<file path="src/rtl/cpu_phase_clk_gen.sv">
// Two-phase CPU clock generator: halt / free-run / debounced single-step, selectable divisor.
// Optional non-overlapping phases with DEAD_CYCLES gaps: define CPU_PHASE_NONOVERLAP_EN.
module cpu_phase_clk_gen #(
  parameter int CNT_W       = 24,
  parameter int DIV0        = 10000000,
  parameter int DIV1        = 1000000,
  parameter int DIV2        = 100000,
  parameter int DIV3        = 1,
  parameter int DEB_CYCLES  = 1000000,
  parameter int DEAD_CYCLES = 2
) (
  input  logic        clk,
  input  logic        rst_n,
  input  logic [1:0]  mode,
  input  logic [1:0]  div_sel,
  input  logic        step_btn,
  output logic        phi1,
  output logic        phi2,
  output logic        tick,
  output logic        busy,
  output logic [31:0] cycle_cnt
);

  localparam logic [1:0] MODE_RUN  = 2'b01;
  localparam logic [1:0] MODE_STEP = 2'b10;
  localparam int DEB_W = $clog2(DEB_CYCLES + 1);
  localparam logic [DEB_W-1:0] DEB_LAST = DEB_W'(DEB_CYCLES - 1);
`ifdef CPU_PHASE_NONOVERLAP_EN
  localparam logic [CNT_W-1:0] DEAD_LAST = CNT_W'(DEAD_CYCLES - 1);
  localparam logic PHI2_RST = 1'b0;
`else
  localparam logic PHI2_RST = 1'b1;
`endif

  if (DIV0 < 1 || DIV1 < 1 || DIV2 < 1 || DIV3 < 1 ||
      (DIV0 >> CNT_W) != 0 || (DIV1 >> CNT_W) != 0 ||
      (DIV2 >> CNT_W) != 0 || (DIV3 >> CNT_W) != 0 ||
      DEB_CYCLES < 1 || DEAD_CYCLES < 1) begin : g_param_check
    $error("cpu_phase_clk_gen: DIVn must be 1..2^CNT_W-1, DEB_CYCLES/DEAD_CYCLES >= 1");
  end

  typedef enum logic [2:0] {IDLE, HIGH, LOW, DEAD_FALL, DEAD_RISE} state_t;

  logic             sync1_reg, sync2_reg, deb_level_reg, step_req_reg;
  logic [DEB_W-1:0] deb_cnt_reg;
  state_t           state_reg;
  logic [CNT_W-1:0] cnt_reg, div_reg, div_sel_val;
  logic             pending_reg, phi1_reg, phi2_reg, tick_reg, busy_reg;
  logic [31:0]      cycle_cnt_reg;
  logic             start_ok, cnt_last, enter_high;

  // The debounced level only flips after DEB_CYCLES consecutive differing samples.
  always_ff @(posedge clk or negedge rst_n) begin
    if (!rst_n) begin
      sync1_reg     <= 1'b0;
      sync2_reg     <= 1'b0;
      deb_level_reg <= 1'b0;
      deb_cnt_reg   <= '0;
      step_req_reg  <= 1'b0;
    end else begin
      sync1_reg    <= step_btn;
      sync2_reg    <= sync1_reg;
      step_req_reg <= 1'b0;
      if (sync2_reg == deb_level_reg) begin
        deb_cnt_reg <= '0;
      end else if (deb_cnt_reg == DEB_LAST) begin
        deb_level_reg <= sync2_reg;
        deb_cnt_reg   <= '0;
        step_req_reg  <= sync2_reg;
      end else begin
        deb_cnt_reg <= deb_cnt_reg + 1'b1;
      end
    end
  end

  always_comb begin
    div_sel_val = CNT_W'(DIV0);
    case (div_sel)
      2'd1:    div_sel_val = CNT_W'(DIV1);
      2'd2:    div_sel_val = CNT_W'(DIV2);
      2'd3:    div_sel_val = CNT_W'(DIV3);
      default: div_sel_val = CNT_W'(DIV0);
    endcase
  end

  assign start_ok = (mode == MODE_RUN) ||
                    ((mode == MODE_STEP) && (step_req_reg || pending_reg));
  assign cnt_last = (cnt_reg == div_reg - 1'b1);

  always_comb begin
    enter_high = 1'b0;
`ifdef CPU_PHASE_NONOVERLAP_EN
    if (state_reg == DEAD_RISE && cnt_reg == DEAD_LAST) enter_high = 1'b1;
`else
    if (state_reg == IDLE && start_ok) enter_high = 1'b1;
    if (state_reg == LOW && cnt_last && mode == MODE_RUN) enter_high = 1'b1;
`endif
  end

  always_ff @(posedge clk or negedge rst_n) begin
    if (!rst_n) begin
      state_reg     <= IDLE;
      cnt_reg       <= '0;
      div_reg       <= CNT_W'(DIV0);
      pending_reg   <= 1'b0;
      phi1_reg      <= 1'b0;
      phi2_reg      <= PHI2_RST;
      tick_reg      <= 1'b0;
      busy_reg      <= 1'b0;
      cycle_cnt_reg <= '0;
    end else begin
      tick_reg <= 1'b0;
      // One-deep pending request, only meaningful while a step-mode period runs.
      if (mode != MODE_STEP) pending_reg <= 1'b0;
      else if (step_req_reg && state_reg != IDLE) pending_reg <= 1'b1;

      case (state_reg)
        IDLE: begin
          if (start_ok) begin
            pending_reg <= 1'b0;
`ifdef CPU_PHASE_NONOVERLAP_EN
            state_reg <= DEAD_RISE;
            cnt_reg   <= '0;
            busy_reg  <= 1'b1;
            phi2_reg  <= 1'b0;
`endif
          end
        end
        HIGH: begin
          if (cnt_last) begin
            cnt_reg  <= '0;
            phi1_reg <= 1'b0;
`ifdef CPU_PHASE_NONOVERLAP_EN
            state_reg <= DEAD_FALL;
`else
            state_reg <= LOW;
            phi2_reg  <= 1'b1;
`endif
          end else begin
            cnt_reg <= cnt_reg + 1'b1;
          end
        end
        LOW: begin
          if (cnt_last) begin
            cnt_reg <= '0;
            if (mode != MODE_RUN) begin
              state_reg <= IDLE;
              busy_reg  <= 1'b0;
            end
`ifdef CPU_PHASE_NONOVERLAP_EN
            else begin
              state_reg <= DEAD_RISE;
              phi2_reg  <= 1'b0;
            end
`endif
          end else begin
            cnt_reg <= cnt_reg + 1'b1;
          end
        end
`ifdef CPU_PHASE_NONOVERLAP_EN
        DEAD_FALL: begin
          if (cnt_reg == DEAD_LAST) begin
            cnt_reg   <= '0;
            state_reg <= LOW;
            phi2_reg  <= 1'b1;
          end else begin
            cnt_reg <= cnt_reg + 1'b1;
          end
        end
        DEAD_RISE: begin
          if (cnt_reg != DEAD_LAST) cnt_reg <= cnt_reg + 1'b1;
        end
`endif
        default: state_reg <= IDLE;
      endcase

      // Common HIGH entry: the divisor is sampled only here, so div_sel never cuts a phase short.
      if (enter_high) begin
        state_reg     <= HIGH;
        cnt_reg       <= '0;
        div_reg       <= div_sel_val;
        tick_reg      <= 1'b1;
        cycle_cnt_reg <= cycle_cnt_reg + 32'd1;
        phi1_reg      <= 1'b1;
        phi2_reg      <= 1'b0;
        busy_reg      <= 1'b1;
      end
    end
  end

  assign phi1      = phi1_reg;
  assign phi2      = phi2_reg;
  assign tick      = tick_reg;
  assign busy      = busy_reg;
  assign cycle_cnt = cycle_cnt_reg;

endmodule
</file>
<file path="config.mk">
export PLATFORM = ihp-sg13g2
export DESIGN_NAME = cpu_phase_clk_gen
export DESIGN_NICKNAME = d
export VERILOG_FILES = /design/src/rtl/cpu_phase_clk_gen.sv
export SDC_FILE = /design/constraint.sdc
export NUM_CORES = 1
export LEC_CHECK = 0
export BUFFER_PORTS_ARGS = -buffer_cell sg13g2_buf_4
export CELL_PAD_IN_SITES_DETAIL_PLACEMENT = 0
export CELL_PAD_IN_SITES_GLOBAL_PLACEMENT = 1
export CORE_UTILIZATION = 45
export DETAILED_ROUTE_END_ITERATION = 7
export GPL_TIMING_DRIVEN = 0
export PLACE_DENSITY = 0.73
export SLEW_MARGIN = 20
export SYNTH_ARGS = -nofsm -noshare
export SYNTH_HDL_FRONTEND = slang
export SYNTH_SLANG_ARGS = --single-unit
</file>
<file path="constraint.sdc">
create_clock -name clk -period 4.5 [get_ports clk]
set_input_delay 0.675 -clock clk [delete_from_list [all_inputs] [get_ports clk]]
set_output_delay 0.675 -clock clk [all_outputs]
set_load 0.03 [all_outputs]
</file>
# After elaboration in Yosys (flattened, before gate mapping)
# Cells that the tools add are included.
dict set report op_classes {
  add_sub_neg 4
  n_bitwise 1
  mux 30
  reduce_logical 19
  n_eq_ne 16
}
# cell n
set op_table {}
lappend op_table {{$mux W24} 3}
lappend op_table {{$pmux W24 S3} 1}
lappend op_table {{$mux W20} 2}
lappend op_table {{$add A32 B1 Y32 const B} 1}
lappend op_table {{$add A24 B1 Y24 const B} 1}
lappend op_table {{$eq A24 B24 Y1} 1}
lappend op_table {{$sub A24 B1 Y24 const B} 1}
lappend op_table {{$add A20 B1 Y20 const B} 1}
lappend op_table {{$eq A20 B20 Y1 const B} 1}
lappend op_table {{$mux W1} 19}
lappend op_table {{$mux W3} 4}
lappend op_table {{$reduce_bool A2 Y1} 5}
lappend op_table {{$pmux W3 S3} 1}
lappend op_table {{$eq A2 B2 Y1 const B} 3}
lappend op_table {{$ne A3 B3 Y1 const B} 2}
lappend op_table {{$logic_and A1 B1 Y1} 5}
lappend op_table {{$eq A2 B1 Y1 const B} 2}
lappend op_table {{$ne A2 B2 Y1 const B} 2}
lappend op_table {{$reduce_and A2 Y1} 2}
lappend op_table {{$reduce_and A4 Y1} 1}
lappend op_table {{$eq A3 B1 Y1 const B} 1}
lappend op_table {{$eq A3 B2 Y1 const B} 1}
lappend op_table {{$logic_not A3 Y1} 1}
lappend op_table {{$ne A3 B2 Y1 const B} 1}
lappend op_table {{other kinds (7)} 8}
dict set report totals {
  out_inout_bits 36
  input_bits 7
  reg_bits 112
}

# Longest topological paths before layout
dict set report depth {
  ltp_word 8
  mapped_depth 12
  mapped_depth_nobuf 9
}

# Least setup slack after synthesis
# OpenSTA, ideal clock, no wires.
dict set report synth_timing {
  kind {input to register}
  startpoint {input mode[1]}
  endpoint {register cnt_reg[23]}
  arrival_ns 1.942
  required_ns 4.377
  slack_ns 2.434
  stages 10
  path_buffers 2
  cell_sequence {nor2b_1 > a21oi_1 > a21oi_2 > nand4_1 > buf_2 > nor4_2 > nand4_1 > buf_2 > or3_1 > a21oi_1}
}
dict set report synth_between {
  elab_chain_cells 7
}
# item line_no
set synth_rtl {}
lappend synth_rtl {{start: declaration} 14} ;# input logic [1:0] mode,
lappend synth_rtl {{$eq A2 B2 Y1} 87} ;# ((mode == MODE_STEP) && (step_req_reg || pending_reg));
lappend synth_rtl {{$logic_and A1 B1 Y1} 87}
lappend synth_rtl {{$logic_or A1 B1 Y1} 86} ;# assign start_ok = (mode == MODE_RUN) ||
lappend synth_rtl {{$logic_and A1 B1 Y1} 95} ;# if (state_reg == IDLE && start_ok) enter_high = 1'b1;
lappend synth_rtl {{$mux W1} 95}
lappend synth_rtl {{$mux W1 (*)} 96} ;# if (state_reg == LOW && cnt_last && mode == MODE_RUN) enter_high = 1'b1;
lappend synth_rtl {{$mux W24 or $reduce_bool A2 Y1 (tied branches)} --}
lappend synth_rtl {{end signal: assignment} 140} ;# cnt_reg <= cnt_reg + 1'b1;
lappend synth_rtl {{end signal: assignment} 157} ;# cnt_reg <= cnt_reg + 1'b1;
lappend synth_rtl {{end: declaration} 47} ;# logic [CNT_W-1:0] cnt_reg, div_reg, div_sel_val;
# Mark *: on every way between the ends. The rest lies on a longest branch, timed or not.
# A chain may end at the register's enable or synchronous reset.

# Worst setup path in the final report
dict set report layout_timing {
  startpoint {register div_reg[15]}
  endpoint {register cnt_reg[7]}
}
dict set report layout_between {
  elab_chain_cells 6
}
# item line_no
set layout_rtl {}
lappend layout_rtl {{start: declaration} 47}
lappend layout_rtl {{start signal: assignment} 104} ;# div_reg <= CNT_W'(DIV0);
lappend layout_rtl {{start signal: assignment} 181} ;# div_reg <= div_sel_val;
lappend layout_rtl {{$sub A24 B1 Y24 (*)} 88} ;# assign cnt_last = (cnt_reg == div_reg - 1'b1);
lappend layout_rtl {{$eq A24 B24 Y1 (*)} 88}
lappend layout_rtl {{$logic_and A1 B1 Y1 (2 in series)} 96}
lappend layout_rtl {{$mux W1} 96}
lappend layout_rtl {{$mux W24 or $reduce_bool A2 Y1 (tied branches)} --}
# Mark *: on every way between the ends. The rest lies on a longest branch, timed or not. The select of a mux whose other input is x is not followed.

==> out/qor.txt <==
total power: 2060 uW
initial antenna violation count: 0
WHS Endpoint: sync2_reg
number of global-route vias before repair: 4,204
number of flip-flops in the largest register: 32
Worst Hold Path Cells: 0
Peak VDD IR: 0.00491 V
Die X: 180 um
P per Cell Area: 187 nW/um^2
Tcrit/Tclk final: 0.519
Pre-antenna DRT Iters: 4
switching part of the total: 0.157
Worst Path Required: 4670 ps
Reg-to-Reg Start: div_reg[15]
DRT Metal2 WL: 8.57 mm
min-delay src: sync1_reg
H-tree levels: 4
cts hold-fix bufs: 0
Setup Skew: 3.49 ps
Syn Area/Cell: 17.3 um^2
crit end category: flop
CTS tree: built
Post-Route WL: 15.9 mm
final setup fails: 0
min cycle time layout: 2340 ps
outcome: complete, but fails checks
clock sink total: 95
Area Growth Syn to Fin: 16.9%
synthesized area: 9420 um^2
failing checks: max-fanout violations
WS Path Type: flop to flop
Fillers: 1,105
root buffer cell: buf_8
Crit path arrival time: 2500 ps
Core Region: 20,100 um^2
Max Buffers Root-to-Sink: 2
proportion of layout cells with a drive suffix above 1: 0.146
Iter 0 DRT Violations: 147
reg-to-reg endpoint: cnt_reg[7]
fmax: 0.428 GHz
Syn Nets: 551
postcts setup bufs: 0
crit start category: flop
Max Cap Violations: 0
Hold Crit Class: flop to flop
clock slew at reported path FFs: 30 ps
DR WL/cell: 25.0 um
largest net degree at the start of global routing: 17
DP HPWL: 12.2 mm
max-fanout violation count: 1
synth warn: 1
Metal4 wire len: 244 um
critical-path maximum fanout: 8
Clock Power Share: 0.379
first-pass GRT wire length: 26.2 mm
Via density: 6.19
Num CTS Buffers: 17
post-route ant nets: 0
flops & latches, synth: 95
Sw Pwr: 323 uW
placer congestion estimate: 0.506
worst slew pin tran: 407 ps
Netlist cell types: 36
slew margin rel.: 0.838
Rows: 37
Final TNS setup: 0 ps
Syn Inst Count: 544
Ant. Diodes: 0
final core occ: 0.546
routed via count: 3,928
DIE AREA: 32,300 um^2
# port buffers: 42
Combinational Power Share: 0.048
Sequential Power Share: 0.573
post-synthesis sequential area ratio: 0.494
max-slew violations: 0
r2r worst-path depth: 14
leakage: 0.637 uW
Int Power: 1730 uW
Min Hold Slack: 192 ps
initial core utilization: 0.468
grt ovf: 0
final net count: 643
final hold vios: 0
reg2reg setup slack: 2160 ps
Cell Count, Final, Fillers Out: 635
tap cell count: 0
Metal3 Wirelength: 7.03 mm
total track usage: 0.0701
unrepaired setup endpoints after global routing: false
placed instance count: 617
Die H: 180 um
Post-route DRC: 0
top-level I/O count: 43
clock latency on the worst-skew pair: 290 ps
CTS resizes: 0
through the flow:
stage / cell area, um^2 / setup WS, ps
after detailed placement: 10300 / 2010
after floorplan: 9420 / 2430
after CTS: 11000 / 2130
after global routing: 11000 / 1960
final: 11000 / 2160
after global placement: 10000 / 2030
how the worst max path moves through the flow:
stage,from,endpoint,slack (ps),depth (start not counted)
floorplan,mode[1],cnt_reg[23],2430,10
detailed placement,mode[1],cnt_reg[22],2010,11
CTS,div_reg[15],cnt_reg[12],2130,14
global route,div_reg[15],cnt_reg[20],1960,14
global placement,mode[1],cnt_reg[23],2030,11
finish,div_reg[15],cnt_reg[7],2160,14
worst max-delay path, cell delays in order (launching register included):
cell,delay [ps]
dfrbpq_1,180
buf_2,90
buf_1,180
and2_1,190
nand2_2,90
mux2_1,150
a221oi_1,170
and4_1,200
buf_2,110
nand3b_1,220
o21ai_1,100
buf_2,150
buf_8,100
buf_1,200
nor2_1,90
routing by layer:
metal / GRT usage / vias up / share of wire
Metal4: 0.000839 / 2 / 0.015
Metal2: 0.171 / 1768 / 0.54
Metal3: 0.114 / 59 / 0.44
Metal1: - / 2099 / -
Metal5: 0 / - / 0.00013
logic make-up after synthesis:
logic type / synth area share
DFF: 0.494
buffers and inverters: 0.0566
xor gates and xnor gates: 0.117
and+or+nand+nor: 0.264
AOI/OAI and AO/OA: 0.0468
muxes: 0.0212
cells in the final DEF, fill, tap and decap left out, types with 15 or more instances in the layout:
cell type / synthesis / layout
dfrbpq_1: 95 / 95
nor2_1: 58 / 58
buf_1: 23 / 54
buf_4: 3 / 45
xor2_1: 41 / 41
nand2_1: 36 / 36
xnor2_1: 35 / 35
inv_1: 24 / 25
nand3_1: 24 / 24
nor3_1: 21 / 21
nand4_1: 18 / 18
buf_16: 1 / 17
o21ai_1: 16 / 16
nor2b_1: 15 / 15
nor4_1: 15 / 15
final cells by class:
class	instances	area, um^2	share of cell area
Clock inverter	1	5.44	0.000495
Buffer	38	385	0.0349
Timing Repair Buffer	73	835	0.0758
Multi-Input combinational cell	386	4230	0.384
Inverter	25	149	0.0135
Sequential cell	95	4650	0.423
Clock buffer	17	749	0.0681
power groups by stage:
stage / logic, uW / clock network, uW / registers (uW)
floorplan: 46.6 / 0 / 1190
global placement: 92.3 / 0 / 1190
detailed placement: 99.7 / 0 / 1190
CTS: 100 / 798 / 1180
global route: 109 / 831 / 1180
finish: 99.0 / 779 / 1180
cell usage after synthesis:
master | instances | share of area
a21o_1 | 7 | 0.0094
a21oi_1 | 10 | 0.0096
a21oi_2 | 2 | 0.0031
a221oi_1 | 3 | 0.0046
a22oi_1 | 4 | 0.0046
and2_1 | 11 | 0.011
and3_1 | 7 | 0.0094
and4_1 | 6 | 0.0092
and4_2 | 1 | 0.0017
buf_1 | 23 | 0.018
buf_16 | 1 | 0.0048
buf_2 | 9 | 0.0087
buf_4 | 3 | 0.0046
buf_8 | 2 | 0.0050
dfrbpq_1 | 95 | 0.49
inv_1 | 24 | 0.014
inv_8 | 1 | 0.0019
mux2_1 | 11 | 0.021
nand2_1 | 36 | 0.028
nand2_2 | 2 | 0.0023
nand2b_1 | 13 | 0.013
nand3_1 | 24 | 0.023
nand3b_1 | 4 | 0.0054
nand4_1 | 18 | 0.021
nor2_1 | 58 | 0.045
nor2b_1 | 15 | 0.014
nor3_1 | 21 | 0.020
nor3_2 | 2 | 0.0035
nor4_1 | 15 | 0.017
nor4_2 | 11 | 0.025
o21ai_1 | 16 | 0.015
or2_1 | 6 | 0.0058
or3_1 | 6 | 0.0081
or4_1 | 1 | 0.0015
xnor2_1 | 35 | 0.054
xor2_1 | 41 | 0.063
Note: power is estimated with default switching activity, not from simulation.
